`config.mk`:
```
export PLATFORM = ihp-sg13g2
export DESIGN_NAME = sandbox_host_bridge
export DESIGN_NICKNAME = d
export VERILOG_FILES = /design/src/rtl/sandbox_link_pkg.sv /design/src/rtl/sandbox_frame_serializer.sv /design/src/rtl/sandbox_host_bridge.sv
export SDC_FILE = /design/constraint.sdc
export NUM_CORES = 1
export LEC_CHECK = 0
export ABC_AREA = 1
export BUFFER_PORTS_ARGS = -buffer_cell sg13g2_buf_2
export CORE_MARGIN = 17
export CORE_UTILIZATION = 45
export DETAILED_ROUTE_END_ITERATION = 10
export GPL_TIMING_DRIVEN = 0
export PLACE_DENSITY = 0.68
export SLEW_MARGIN = 10
export SYNTH_ARGS = -nofsm -noshare
export SYNTH_HDL_FRONTEND = slang
export SYNTH_HIERARCHICAL = 1
export SYNTH_SLANG_ARGS = --single-unit
```
`constraint.sdc`:
```
create_clock -name masterClock -period 2.1 [get_ports masterClock]
set_input_delay 0.105 -clock masterClock [delete_from_list [all_inputs] [get_ports masterClock]]
set_output_delay 0.105 -clock masterClock [all_outputs]
set_load 0.03 [all_outputs]
```
`src/rtl/sandbox_link_pkg.sv`:
```
// Shared constants for the sandbox host link: frame geometry, TX state encoding
// and byte-slot numbering, plus the helper that drops a byte into the data word.
package sandbox_link_pkg;

  localparam int FRAME_BYTES = 5;

  localparam logic [1:0] TX_IDLE = 2'd0;
  localparam logic [1:0] TX_LOAD = 2'd1;
  localparam logic [1:0] TX_SEND = 2'd2;

  localparam logic [2:0] SLOT_CONTROL  = 3'd0;
  localparam logic [2:0] SLOT_LAST     = 3'd4;
  localparam logic [2:0] TX_LAST_COUNT = 3'd4;

  // Slot 1 is the most significant data byte (big-endian on the wire).
  function automatic logic [31:0] put_data_byte(input logic [31:0] word,
                                                input logic [2:0]  slot,
                                                input logic [7:0]  b);
    logic [31:0] r;
    r = word;
    case (slot)
      3'd1:    r[31:24] = b;
      3'd2:    r[23:16] = b;
      3'd3:    r[15:8]  = b;
      3'd4:    r[7:0]   = b;
      default: r = word;
    endcase
    return r;
  endfunction

endpackage

```
`src/rtl/sandbox_frame_serializer.sv`:
```
// Response serializer: captures status + result into a 40-bit shadow and
// hands it to the UART transmitter one byte per handshake, MSB first.
module sandbox_frame_serializer
  import sandbox_link_pkg::*;
(
  input  logic        masterClock,
  input  logic        reset,
  input  logic        start_i,
  input  logic [7:0]  status_i,
  input  logic [31:0] data_i,
  input  logic        tx_ready_i,
  output logic        tx_valid_o,
  output logic [7:0]  tx_byte_o,
  output logic        tx_busy_o
);

  logic [1:0]  state_q, state_d;
  logic [39:0] shadow_q, shadow_d;
  logic [2:0]  count_q, count_d;

  // Next-state logic for the IDLE -> LOAD -> SEND sequence.
  always_comb begin
    state_d  = state_q;
    shadow_d = shadow_q;
    count_d  = count_q;
    case (state_q)
      TX_IDLE: begin
        if (start_i) state_d = TX_LOAD;
        else         state_d = TX_IDLE;
      end
      TX_LOAD: begin
        shadow_d = {status_i, data_i};
        count_d  = 3'd0;
        state_d  = TX_SEND;
      end
      TX_SEND: begin
        if (tx_ready_i) begin
          shadow_d = {shadow_q[31:0], 8'h00};
          if (count_q == TX_LAST_COUNT) begin
            count_d = 3'd0;
            state_d = TX_IDLE;
          end else begin
            count_d = count_q + 3'd1;
            state_d = TX_SEND;
          end
        end else begin
          state_d = TX_SEND;
        end
      end
      default: begin
        state_d  = TX_IDLE;
        shadow_d = 40'h0;
        count_d  = 3'd0;
      end
    endcase
  end

  // State registers with synchronous active-low reset.
  always_ff @(posedge masterClock) begin
    if (!reset) begin
      state_q  <= TX_IDLE;
      shadow_q <= 40'h0;
      count_q  <= 3'd0;
    end else begin
      state_q  <= state_d;
      shadow_q <= shadow_d;
      count_q  <= count_d;
    end
  end

  assign tx_valid_o = (state_q == TX_SEND);
  assign tx_byte_o  = shadow_q[39:32];
  assign tx_busy_o  = (state_q != TX_IDLE);

endmodule

```
`src/rtl/sandbox_host_bridge.sv`:
```
// Host side of the sandbox handshake: assembles 5-byte command frames from UART
// RX bytes and returns status/result frames through the serializer.
module sandbox_host_bridge
  import sandbox_link_pkg::*;
#(
  parameter int TIMEOUT_CYCLES = 1000000
) (
  input  logic        masterClock,
  input  logic        reset,
  input  logic        rxByteValid,
  input  logic [7:0]  rxByte,
  output logic        txByteValid,
  output logic [7:0]  txByte,
  input  logic        txByteReady,
  output logic        dataReceived,
  output logic [7:0]  control,
  output logic [31:0] inputData,
  input  logic        clearDR,
  input  logic        transmitData,
  input  logic [7:0]  status,
  input  logic [31:0] outputData,
  output logic        txBusy,
  output logic        rxOverrun,
  output logic        rxTimeout,
  output logic        txDropped
);

  localparam int TW = $clog2(TIMEOUT_CYCLES + 1);
  localparam logic [TW-1:0] TMO_LAST = TW'(TIMEOUT_CYCLES - 1);
  localparam logic [TW-1:0] TMO_ONE  = TW'(1);

  logic [2:0]    idx_q, idx_d;
  logic [TW-1:0] tmo_q, tmo_d;
  logic          dr_q, dr_d;
  logic [7:0]    control_q, control_d;
  logic [31:0]   data_q, data_d;
  logic          ovr_q, ovr_d;
  logic          rxto_q, rxto_d;
  logic          drop_q, drop_d;
  logic          td_prev_q;
  logic          tx_rise_s, tx_start_s, tx_busy_s;

  // RX frame assembly, release, overrun and partial-frame timeout.
  always_comb begin
    idx_d     = idx_q;
    tmo_d     = tmo_q;
    dr_d      = dr_q;
    control_d = control_q;
    data_d    = data_q;
    ovr_d     = ovr_q;
    rxto_d    = rxto_q;
    if (dr_q) begin
      dr_d  = ~clearDR;
      tmo_d = {TW{1'b0}};
      if (rxByteValid) ovr_d = 1'b1;
      else             ovr_d = ovr_q;
    end else if (rxByteValid) begin
      tmo_d = {TW{1'b0}};
      if (idx_q == SLOT_CONTROL) control_d = rxByte;
      else                       data_d    = put_data_byte(data_q, idx_q, rxByte);
      if (idx_q == SLOT_LAST) begin
        idx_d = SLOT_CONTROL;
        dr_d  = 1'b1;
      end else begin
        idx_d = idx_q + 3'd1;
        dr_d  = 1'b0;
      end
    end else if (idx_q != SLOT_CONTROL) begin
      // A byte in the limit cycle takes the branch above, so it always wins.
      if (tmo_q == TMO_LAST) begin
        idx_d  = SLOT_CONTROL;
        tmo_d  = {TW{1'b0}};
        rxto_d = 1'b1;
      end else begin
        tmo_d = tmo_q + TMO_ONE;
      end
    end else begin
      tmo_d = {TW{1'b0}};
    end
  end

  assign tx_rise_s  = transmitData & ~td_prev_q;
  assign tx_start_s = tx_rise_s & ~tx_busy_s;
  assign drop_d     = drop_q | (tx_rise_s & tx_busy_s);

  // RX registers, sticky flags and the transmitData edge history.
  always_ff @(posedge masterClock) begin
    if (!reset) begin
      idx_q     <= SLOT_CONTROL;
      tmo_q     <= {TW{1'b0}};
      dr_q      <= 1'b0;
      control_q <= 8'h00;
      data_q    <= 32'h0;
      ovr_q     <= 1'b0;
      rxto_q    <= 1'b0;
      drop_q    <= 1'b0;
      td_prev_q <= 1'b0;
    end else begin
      idx_q     <= idx_d;
      tmo_q     <= tmo_d;
      dr_q      <= dr_d;
      control_q <= control_d;
      data_q    <= data_d;
      ovr_q     <= ovr_d;
      rxto_q    <= rxto_d;
      drop_q    <= drop_d;
      td_prev_q <= transmitData;
    end
  end

  sandbox_frame_serializer u_serializer (
    .masterClock (masterClock),
    .reset       (reset),
    .start_i     (tx_start_s),
    .status_i    (status),
    .data_i      (outputData),
    .tx_ready_i  (txByteReady),
    .tx_valid_o  (txByteValid),
    .tx_byte_o   (txByte),
    .tx_busy_o   (tx_busy_s)
  );

  assign txBusy       = tx_busy_s;
  assign dataReceived = dr_q;
  assign control      = control_q;
  assign inputData    = data_q;
  assign rxOverrun    = ovr_q;
  assign rxTimeout    = rxto_q;
  assign txDropped    = drop_q;

endmodule

```
==> results by group, run 1 <==
Layout
  • Area growth syn-to-layout: 41.5%
  • Commonest cells after routing, fill and taps aside: 113 x dfrbpq_1, 113 x tiehi, 112 x buf_2
  • Final nets: about 1000
  • Finished Layout Cells: between 900 and 1000
  • Share of layout cells above drive strength 1: 0.192
  • Ant diodes: 0

Drt
  • DRT iter0 DRCs: 215
  • Final wirelength: 21200 µm
  • Metal4 WL: 523 µm
  • First-pass DRT Iterations: 4
  • Wire length on Metal2: 11900 µm
  • Routed Metal3 length: 8780 µm
  • Detail Route Antenna Nets: 0
  • DRC: 0
  • Vias: 4921
  • Routed len/inst: about 22 µm
  • DR vias/cell: 5.17

Status
  • Failing checks: fanout limit
  • Status: complete, but fails checks

Floorplan
  • Num rows: 38
  • Core area: 21000 µm²
  • I/O pin cnt: 108
  • Starting Density: 0.462
  • Die extent in x: 181 µm
  • Taps Inserted: 0
  • Die footprint: 32700 µm²
  • Die Y: ~180 µm

GRT
  • Top Usage Layer GRT: Metal2
  • Vias in the first global route: about 5200
  • Metal4 usage: 0.00165
  • Metal3 Usage GRT: 0.133
  • Grt Metal2 use: 0.235
  • Total global-route track usage: 0.0893
  • Grt ovf: 0
  • Largest net degree at the start of global routing: 17
  • Initial antenna violation count: 0
  • First-pass GRT wire length: 33700 µm

Clock network
  • CTS resizes: 0
  • Setup Buffers After CTS: 0
  • CTS root buf: buf_8
  • CTS tree: done
  • Max Root-Sink Buffers: 3
  • H-tree levels: 5
  • CTS buffer count: 49
  • CTS Hold Bufs: 24
  • Worst-Skew Late Latency: 0.37 ns
  • Worst-path clk slew: 0.02 ns
  • Clock tree sinks: 113

Power
  • LEAKAGE: 549 nW
  • Clock group share of total power: 0.462
  • Net Sw Frac: 0.185
  • Maximum VDD drop: 6.57 mV
  • NetSw: 0.00128 W
  • Share of power burned in registers: 0.455
  • Pwr per Cell Area: 501 nW/µm²
  • Final Power: 0.00688 W
  • Cell internal pwr: 0.00561 W
  • Combinational power share: 0.083

Synth
  • Sequential fraction of the synthesis area: 0.570
  • Area of the mapped netlist: 9720 µm²
  • Mapped Avg Cell Area: 15.9 µm²
  • Post-synthesis cell count: 612
  • Share of the synthesized area in the top cell type: 0.570
  • Synthesized flop and latch total: ~110
  • YS warnings: 4
  • Top area cells in the synthesized netlist: dfrbpq_1 57%, o21ai_1 7.4%, nand2_1 6.4%
  • Cell variety after synth: 28
  • Area leader, netlist: dfrbpq_1

Timing
  • Pins Over Slew Limit: 0
  • Fmax: 0.543 GHz
  • Setup violators final: 0
  • Measured slew at the worst slew-check pin: 0.236 ns
  • Slew headroom: 0.906
  • Worst Skew: between 0.015 and 0.02 ns
  • Fin. Hold Viols: 0
  • Max-fanout violation count: 1
  • Fin Setup TNS: 0 ns
  • RSZ-0062 raised after global routing: no
  • Final worst path period need: ~1.8 ns
  • Final worst path period share: 0.877

Setup path
  • WP data arrival: 2.08 ns
  • Cell Chain, Critical Path: nand2_2, nor3_2, nand4_1, nor3_2, nand3_1, nor3_2, nand3_1, nor3_2, nand2_2, nand2b_2, nor2b_2
  • Worst setup EP type: flip-flop
  • Kind of critical path: reg2reg
  • Top cell by count, worst path: nor3_2
  • Worst path buffer plus inverter count: 0
  • Slowest stage cell, crit path: nand4_1
  • Delay-heaviest family, CP: simple AND/OR/NAND/NOR gates
  • Startpoint types: flip-flop
  • Slowest stage delay, CP: 0.24 ns
  • Required time of the critical path: 2.34 ns
  • Crit Path Max Fanout: 4

Placed design
  • GPL Wtd Cong: 0.526
  • Cells after DPL: between 800 and 900
  • Dpl hpwl: 15700 µm
  • I/O Buffers: 106

Hold path
  • Worst Hold Class: in2reg

Run
  • Maxcap violations: 0
## metal layers
metal   up-vias  part of all wire
Metal5        -                 0
Metal4        0             0.025
Metal3       76              0.41
Metal2     2212              0.56
Metal1     2633                 -
## power groups by stage
stage	Clock, W	Combinational [W]	Sequential, W
after floorplan	0	0.000318	0.00317
after global placement	0	0.000494	0.00315
after detailed placement	0	0.000529	0.00316
after CTS	0.00321	0.000562	0.00313
after global routing	0.00334	0.000628	0.00314
final	0.00318	0.000570	0.00313
## worst paths after layout
kind | startpoint | to | slack (ns) | depth (start not counted)
min reg2reg | tmo_q[0]$_SDFF_PP0_ | tmo_q[0]$_SDFF_PP0_ | 0.28 | 1
max reg2reg | tmo_q[0]$_SDFF_PP0_ | tmo_q[19]$_SDFF_PP0_ | 0.26 | 11
min | status[7] | u_serializer/shadow_q[39]$_SDFFE_PN0P_ | 0.01 | 4
max | tmo_q[0]$_SDFF_PP0_ | tmo_q[19]$_SDFF_PP0_ | 0.26 | 11
## registers in the layout, summed over array words and instances (netlist names)
register	cells
tmo_q	20
u_serializer/shadow_q	40
dataReceived	1
u_serializer/count_q	3
rxTimeout	1
idx_q	3
td_prev_q	1
rxOverrun	1
txDropped	1
control	8
u_serializer/state_q	2
inputData	32
## layout make-up
type,count,area [µm²]
Buffer,40,432
Sequential cell,113,5540
Fill cell,1064,7270
Multi-Input combinational cell,384,3330
Inverter,73,405
Clock buffer,49,1500
Clock inverter,15,81.6
Timing Repair Buffer,165,1640
Tie cell,113,820
## synth_stat cells
master	number
nand2_2	2
nand4_1	4
nor3_1	20
nand3b_1	1
nand2_1	86
nor2_2	3
a22oi_1	9
inv_2	1
a21oi_2	1
nor2b_1	33
nor2_1	45
buf_1	26
tiehi	2
nand2b_1	2
nand2b_2	1
or4_1	1
nor4_1	1
buf_8	8
buf_2	6
inv_1	71
and2_1	2
nor3_2	4
nand3_1	38
o21ai_1	79
nor2b_2	1
a21oi_1	51
dfrbpq_1	113
inv_4	1
## through the flow
stage	util	hold WS, ns	setup slack, ns	instance area, µm²
final	0.654	0.0112	0.259	13800
after floorplan	-	0.184	0.551	10500
after detailed placement	0.557	0.267	0.279	11700
after global placement	0.546	0.266	0.365	11500
after CTS	0.651	0.00230	0.249	13700
after global routing	0.654	0.00553	0.0713	13800
## worst reg2reg max path, stage delays in order, from the launching register on
cell and delay, ns:
dfrbpq_1 0.20, nand2_2 0.08, nor3_2 0.13, nand4_1 0.24
nor3_2 0.17, nand3_1 0.17, nor3_2 0.16, nand3_1 0.19
nor3_2 0.17, nand2_2 0.09, nand2b_2 0.04, nor2b_2 0.09
## kinds of logic (layout without fill, tap and decap cells)
family / Yosys count / after routing / synth area share
buffers and inverters: 113 / 342 / 0.0861
AO/OA/AOI/OAI: 140 / 140 / 0.133
flip-flops: 113 / 113 / 0.570
AND/OR/NAND/NOR: 244 / 244 / 0.210
other: 2 / 113 / 0.00149
(Power assumes the default switching activity.)
==> inputs of run 2 (changes only) <==
- CORE_UTILIZATION: 45 -> 40
- PLACE_DENSITY: 0.68 -> unset
- REMOVE_ABC_BUFFERS: unset -> 1
==> run 2 against run 1 <==
  * The flow still finishes with violations (fanout limit)
  * Sequential cell count stayed put
  * Sequential power hardly changed
  * Via count is 2.9% lower
  * Clock skew is 0.013 ns lower
  * Non-clock buffer count is 22 lower
  * Global-route usage is 1.1 points lower
  * Final cell count is 2.3% lower
  * Final area is 2.4% lower
  * Critical path depth stayed put
  * Sequential share of layout area is 1.0 points higher
  * Hold slack better by 0.00086 ns
  * Critical path type unchanged
  * Largest cell class unchanged
  * Highest routed layer unchanged
==> results by group, run 2 (synthesis results as in run 1) <==
Setup path
  • Startpoint types: flip-flop
  • Crit Path Max Fanout: 4 (unchanged)
  • Required time of the critical path: 2.35 ns (about the same)
  • Reg2Reg Launch Point: tmo_q[0]$_SDFF_PP0_
  • WP data arrival: 2.07 ns (about the same)
  • Reg2Reg Capture Point: tmo_q[19]$_SDFF_PP0_
  • Kind of critical path: reg2reg
  • Reg-to-reg setup timing slack: 0.27 ns (+0.02 ns)
  • Worst R2R Path Depth: 11 (unchanged)
  • Worst setup EP type: flip-flop

Timing
  • Worst Skew: 0.00652 ns (-0.0135 ns)
  • Pins Over Slew Limit: 0 (unchanged)
  • Fin Setup TNS: 0 ns (unchanged)
  • Final worst path period share: 0.869 (-0.00742)
  • RSZ-0062 raised after global routing: no
  • Measured slew at the worst slew-check pin: 0.220 ns (-0.0158 ns)
  • Slew headroom: 0.912 (+0.00630)
  • Fmax: 0.548 GHz (+0.85%)
  • Fin. Hold Viols: 0 (unchanged)
  • Final WS setup: 0.274 ns (+0.0156 ns)
  • Setup violators final: 0 (unchanged)
  • Hold slack: 0.0120 ns (+0.000862 ns)
  • Final worst path period need: 1.83 ns (-0.0156 ns)
  • Max-fanout violation count: 1 (unchanged)

Power
  • LEAKAGE: 716 nW (+30%)
  • Pwr per Cell Area: 508 nW/µm² (+1.4%)
  • Final Power: 0.00681 W (-1.1%)
  • Maximum VDD drop: 4.58 mV (-30%)

Hold path
  • Hold EP: u_serializer/shadow_q[14]$_SDFFE_PN0P_
  • Hold path startpoint: outputData[14]
  • Worst Hold Class: in2reg
  • Hold Path Stages: 4 (unchanged)

Status
  • Status: complete, but fails checks
  • Failing checks: fanout limit

GRT
  • Initial antenna violation count: 0 (unchanged)
  • Vias in the first global route: 4975 (-4.8%)
  • Grt ovf: 0 (unchanged)
  • Largest net degree at the start of global routing: 17 (unchanged)
  • First-pass GRT wire length: 32800 µm (-2.5%)
  • Total global-route track usage: 0.0786 (-0.0107)

Floorplan
  • I/O pin cnt: 108 (unchanged)
  • Die Y: 190 µm (+4.9%)
  • Taps Inserted: 0 (unchanged)
  • Core area: 23500 µm² (+12%)
  • Die footprint: 36100 µm² (+10%)
  • Starting Density: 0.413 (-0.0489)
  • Num rows: 40 (+5.3%)
  • Die extent in x: 190 µm (+4.9%)

Drt
  • DRC: 0 (unchanged)
  • First-pass DRT Iterations: 4 (unchanged)
  • Detail Route Antenna Nets: 0 (unchanged)
  • DR vias/cell: 5.14 (-0.57%)
  • Final wirelength: 20500 µm (-3.1%)
  • DRT iter0 DRCs: 283 (+32%)
  • Vias: 4780 (-2.9%)
  • Routed len/inst: 22.1 µm (-0.82%)

Placed design
  • GPL Wtd Cong: 0.517 (-1.7%)
  • Cell Area, Placed: 11400 µm² (-2.3%)
  • I/O Buffers: 107 (+0.94%)
  • Pre-CTS setup slack: 0.280 ns (+0.000270 ns)
  • Dpl hpwl: 15400 µm (-1.9%)

Clock network
  • CTS root buf: buf_8
  • CTS tree: done
  • Clock tree sinks: 113 (unchanged)
  • Max Root-Sink Buffers: 3 (unchanged)
  • CTS resizes: 0 (unchanged)
  • H-tree levels: 5 (unchanged)
  • CTS buffer count: 49 (unchanged)
  • Worst-path clk slew: 0.02 ns (about the same)
  • Setup Buffers After CTS: 0 (unchanged)
  • Worst-Skew Late Latency: 0.37 ns (about the same)

Run
  • Maxcap violations: 0 (unchanged)

Layout
  • Final nets: 971 (-2.2%)
  • Max FFs per register: 40 (unchanged)
  • Reg with most FFs: u_serializer/shadow_q
  • Share of layout cells above drive strength 1: 0.183 (-0.00943)
  • Commonest cells after routing, fill and taps aside: 113 x dfrbpq_1, 113 x tiehi, 107 x buf_2
  • Area growth syn-to-layout: 38.1%
  • Ant diodes: 0 (unchanged)
  • Post-route cell area: 13400 µm² (-2.4%)
==> run 2: cell count changes in the layout (fill, tap and decap cells not counted) <==
cell,previous run,this run
buf_8,41,33
buf_2,112,107
buf_1,57,52
dlygate4sd3_1,28,24
==> run 2: cell type report <==
cell class | count | area, µm²
Clock inverter | 15 | 81.6
Fill cell | 1283 | 10100
Inverter | 73 | 405
Tie cell | 113 | 820
Sequential cell | 113 | 5540
Clock buffer | 49 | 1500
Multi-Input combinational cell | 384 | 3330
Timing Repair Buffer | 183 | 1740
==> run 2: routing by layer <==
layer | track usage | vias to the layer above | routed length (µm)
Metal3 | 0.119 | 71 | 8650
Metal1 | - | 2591 | -
Metal5 | 0 | - | 0
Metal2 | 0.205 | 2118 | 11600
Metal4 | 0 | 0 | 288
==> run 2: critical path: stages, from the launching register on <==
cell and delay (ns):
dfrbpq_1 0.20, nand2_2 0.08, nor3_2 0.13, nand4_1 0.22, nor3_2 0.16, nand3_1 0.18
nor3_2 0.15, nand3_1 0.19, nor3_2 0.19, nand2_2 0.09, nand2b_2 0.04, nor2b_2 0.09
==> run 2: timing repair <==
action | 4_1_cts | 5_1_grt
hold endpoints to repair | 58 | 0
hold buffers | 24 | 0
endpoints found under the setup margin | 0 | 0
==> run 2: where the power goes <==
part,internal (W),total [W],switching [W]
logic,0.000201,0.000505,0.000304
registers,0.00309,0.00313,0.0000453
clock network,0.00227,0.00317,0.000898
==> run 2: per-stage QoR <==
stage	instances	util
global placement	790	0.471
floorplan	683	-
finish	930	0.571
CTS	930	0.571
detailed placement	842	0.487
global route	930	0.571
==> run 2: how the worst max path moves through the flow <==
| stage | start | end | slack [ns] |
|---|---|---|---|
| floorplan | tmo_q[0]$_SDFF_PP0_ | tmo_q[19]$_SDFF_PP0_ | 0.55 |
| global placement | idx_q[0]$_SDFFE_PN0P_ | inputData[29]$_SDFFE_PN0P_ | 0.28 |
| detailed placement | tmo_q[0]$_SDFF_PP0_ | tmo_q[19]$_SDFF_PP0_ | 0.28 |
| CTS | tmo_q[0]$_SDFF_PP0_ | tmo_q[17]$_SDFF_PP0_ | 0.26 |
| global route | tmo_q[0]$_SDFF_PP0_ | tmo_q[17]$_SDFF_PP0_ | 0.07 |
| finish | tmo_q[0]$_SDFF_PP0_ | tmo_q[19]$_SDFF_PP0_ | 0.27 |
==> inputs of run 3 (changes only) <==
- ABC_AREA: 1 -> unset
- REMOVE_ABC_BUFFERS: 1 -> unset
==> run 3 against run 2 <==
  * The flow still finishes with violations (fanout limit)
  * Routed wire length up 14%
  * Synthesized cell count down 1.8%
  * Combinational power up 7.1%
  * Setup slack worse by 0.015 ns
  * Global-route usage up 0.47 points
  * Final area up 10%
  * Power down 0.52%
  * Hold slack better by 0.0065 ns
  * Core utilization up 2.5 points
  * Fmax down 0.83%
  * Sequential share of layout area down 3.9 points
  * Clock power about the same
  * Critical endpoint is now tmo_q[10]$_SDFF_PP0_
  * Largest cell class unchanged
  * Largest power group unchanged
==> results by group, run 3 <==
Synth
  • Main combinational cell family by area after synthesis: simple AND/OR/NAND/NOR gates
  • Top area cells in the synthesized netlist: dfrbpq_1 54%, nand2b_1 5.1%, and4_1 4.9%
  • Post-synthesis simple-gate area fraction: 0.271 (+0.0611)
  • Post-synthesis cell count: 601 (-1.8%)
  • Sequential fraction of the synthesis area: 0.536 (-0.0331)
  • Area of the mapped netlist: 10300 µm² (+6.2%)
  • YS warnings: 4 (unchanged)
  • Mux share of post-synthesis cell area: 0.00193 (+0.00193)
  • Share of the synthesized area in the top cell type: 0.536 (-0.0331)
  • Cell variety after synth: 36 (+29%)
  • Compound-cell area share of the yosys netlist: 0.101 (-0.0323)
  • Most frequent cell after synthesis: dfrbpq_1
  • Synthesized flop and latch total: 113 (unchanged)
  • Mapped Avg Cell Area: 17.2 µm² (+8.1%)
  • Most common flop cell mapped by yosys: dfrbpq_1
  • Xor-xnor portion of the synthesized cell area: 0.0309 (+0.0309)
  • Commonest cells post-synth: 113 x dfrbpq_1, 58 x nand2b_1, 50 x o21ai_1, 49 x a21oi_1, 49 x nand2_1
  • Area leader, netlist: dfrbpq_1

Setup path
  • Reg-to-reg setup timing slack: 0.26 ns (-0.02 ns)
  • Crit Path Max Fanout: 8 (+4)
  • Required time of the critical path: 2.34 ns (about the same)
  • Top cell by count, worst path: buf_1
  • Cell Chain, Critical Path: and4_2, and3_1, nand4_1, nand2b_2, buf_8, buf_1, buf_16, buf_1, nor2_2
  • Worst setup EP type: flip-flop
  • Startpoint types: flip-flop
  • WP data arrival: 2.08 ns (about the same)
  • Worst path buffer plus inverter count: 4 (+4)
  • Slowest stage cell, crit path: nand4_1
  • Kind of critical path: reg2reg
  • Delay-heaviest family, CP: simple AND/OR/NAND/NOR gates
  • Slowest stage delay, CP: 0.30 ns (+0.08 ns)

Clock network
  • H-tree levels: 5 (unchanged)
  • CTS buffer count: 49 (unchanged)
  • Worst-path clk slew: 0.02 ns (about the same)
  • CTS tree: done
  • Setup Buffers After CTS: 0 (unchanged)
  • Worst-Skew Late Latency: 0.37 ns (about the same)
  • Clock tree sinks: 113 (unchanged)
  • Max Root-Sink Buffers: 3 (unchanged)
  • CTS root buf: buf_8

GRT
  • Total global-route track usage: 0.0833 (+0.00467)
  • Largest net degree at the start of global routing: 17 (unchanged)
  • Initial antenna violation count: 0 (unchanged)
  • Grt ovf: 0 (unchanged)
  • First-pass GRT wire length: 36800 µm (+12%)
  • Vias in the first global route: 5486 (+10%)

Power
  • Combinational power share: 0.080 (+0.006)
  • Clock group share of total power: 0.466 (about the same)
  • Share of power burned in registers: 0.454 (-0.006)
  • Pwr per Cell Area: 458 nW/µm² (-9.8%)
  • LEAKAGE: 739 nW (+3.2%)
  • Cell internal pwr: 0.00559 W (+0.47%)
  • NetSw: 0.00119 W (-5.0%)
  • Maximum VDD drop: 8.77 mV (+91%)
  • Net Sw Frac: 0.175 (-0.00816)

Drt
  • First-pass DRT Iterations: 4 (unchanged)
  • DRC: 0 (unchanged)
  • Routed len/inst: 24.0 µm (+8.5%)
  • Final wirelength: 23300 µm (+14%)
  • Routed Metal3 length: 9840 µm (+14%)
  • Wire length on Metal2: 13100 µm (+13%)
  • DR vias/cell: 5.23 (+1.8%)
  • Metal4 WL: 417 µm (+45%)
  • Vias: 5096 (+6.6%)
  • DRT iter0 DRCs: 286 (+1.1%)
  • Top Metal Used: Metal5
  • Detail Route Antenna Nets: 0 (unchanged)

Floorplan
  • Die footprint: 37900 µm² (+5.1%)
  • Die extent in x: 195 µm (+2.5%)
  • Taps Inserted: 0 (unchanged)
  • Num rows: 41 (+2.5%)
  • Core area: 24800 µm² (+5.7%)
  • I/O pin cnt: 108 (unchanged)
  • Starting Density: 0.415 (+0.00202)
  • Die Y: 195 µm (+2.5%)

Placed design
  • I/O Buffers: 106 (-0.93%)
  • GPL Wtd Cong: 0.546 (+5.7%)
  • Dpl hpwl: 17200 µm (+12%)

Layout
  • Commonest cells after routing, fill and taps aside: 113 x dfrbpq_1, 113 x tiehi, 111 x buf_2
  • Max FFs per register: 40 (unchanged)
  • Area growth syn-to-layout: 43.4%
  • Filler cells: 1281 (-0.16%)
  • Ant diodes: 0 (unchanged)
  • Reg with most FFs: u_serializer/shadow_q
  • Final nets: 1015 (+4.5%)
  • Share of layout cells above drive strength 1: 0.193 (+0.0102)

Status
  • Failing checks: fanout limit
  • Status: complete, but fails checks

Timing
  • RSZ-0062 raised after global routing: no
  • Fin. Hold Viols: 0 (unchanged)
  • Setup violators final: 0 (unchanged)
  • Final worst path period share: 0.877 (+0.00726)
  • Worst Skew: 0.00434 ns (-0.00218 ns)
  • Pins Over Slew Limit: 0 (unchanged)
  • Hold slack: 0.0185 ns (+0.00651 ns)
  • Max-fanout violation count: 1 (unchanged)
  • Fmax: 0.543 GHz (-0.83%)
  • Measured slew at the worst slew-check pin: 0.333 ns (+0.113 ns)
  • Final worst path period need: 1.84 ns (+0.0152 ns)
  • Slew headroom: 0.867 (-0.0450)
  • Fin Setup TNS: 0 ns (unchanged)

Hold path
  • Worst Hold Class: in2reg

Run
  • Maxcap violations: 0 (unchanged)
## run 3: cell count changes in the layout (fill, tap and decap cells not counted), moves of 24 or more
| cell | change |
|---|---|
| nand2b_1 | +56 |
| inv_1 | -58 |
| buf_1 | +24 |
| nand3_1 | -29 |
| and4_1 | +35 |
| dlygate4sd3_1 | +27 |
| o21ai_1 | -29 |
| nand2_1 | -37 |
| or2_1 | +33 |
## run 3: worst register-to-register path, stage by stage, from the launching register on
cell	delay, ns
dfrbpq_1	0.23
and4_2	0.23
and3_1	0.16
nand4_1	0.30
nand2b_2	0.09
buf_8	0.09
buf_1	0.20
buf_16	0.13
buf_1	0.21
nor2_2	0.08
## run 3: worst paths after layout
| check | from | endpoint | depth (start not counted) |
|---|---|---|---|
| max reg2reg | tmo_q[0]$_SDFF_PP0_ | tmo_q[10]$_SDFF_PP0_ | 9 |
| max | tmo_q[0]$_SDFF_PP0_ | tmo_q[10]$_SDFF_PP0_ | 9 |
| min | outputData[28] | u_serializer/shadow_q[28]$_SDFFE_PN0P_ | 3 |
| min reg2reg | txDropped$_SDFF_PN0_ | txDropped$_SDFF_PN0_ | 2 |
## run 3: routing by layer
metal,vias to the layer above,GRT usage
Metal3,78,0.124
Metal5,-,0
Metal4,2,0
Metal1,2740,-
Metal2,2276,0.220
## run 3: cell type report
cell class / instances / area (µm²) / area share
sequential: 113 / 5540 / 0.374
multi-input combinational: 424 / 4170 / 0.282
timing repair buffer: 198 / 2090 / 0.141
clock buffer: 49 / 1500 / 0.102
tie: 113 / 820 / 0.0554
buffer: 49 / 524 / 0.0354
clock inverter: 15 / 81.6 / 0.00552
inverter: 13 / 70.8 / 0.00478
## run 3: logic make-up after synthesis
logic type	Yosys count
AO/OA/AOI/OAI	111
buffers and inverters	62
AND/OR/NAND/NOR	290
flip-flops	113
XOR/XNOR	22
multiplexers	1
other	2
## run 3: timing repair
item,in CTS,in global routing
resized for setup,0,0
hold endpoints to repair,83,0
hold buffers,51,0
## run 3: metrics by stage
step | power [W] | std cells | instance area, µm² | setup WS (ns) | utilization
after global routing | 0.00699 | 974 | 14800 | 0.104 | 0.596
after floorplan | 0.00340 | 712 | 11100 | 0.946 | -
after CTS | 0.00680 | 974 | 14800 | 0.218 | 0.596
final | 0.00678 | 974 | 14800 | 0.259 | 0.596
after detailed placement | 0.00357 | 859 | 12400 | 0.232 | 0.498
after global placement | 0.00354 | 818 | 12100 | 0.764 | 0.486
## run 3: power groups by stage
stage	logic (W)	clock network [W]	registers [W]
after floorplan	0.000298	0	0.00311
after global placement	0.000440	0	0.00310
after detailed placement	0.000472	0	0.00310
after CTS	0.000535	0.00319	0.00308
after global routing	0.000591	0.00332	0.00309
final	0.000541	0.00316	0.00308
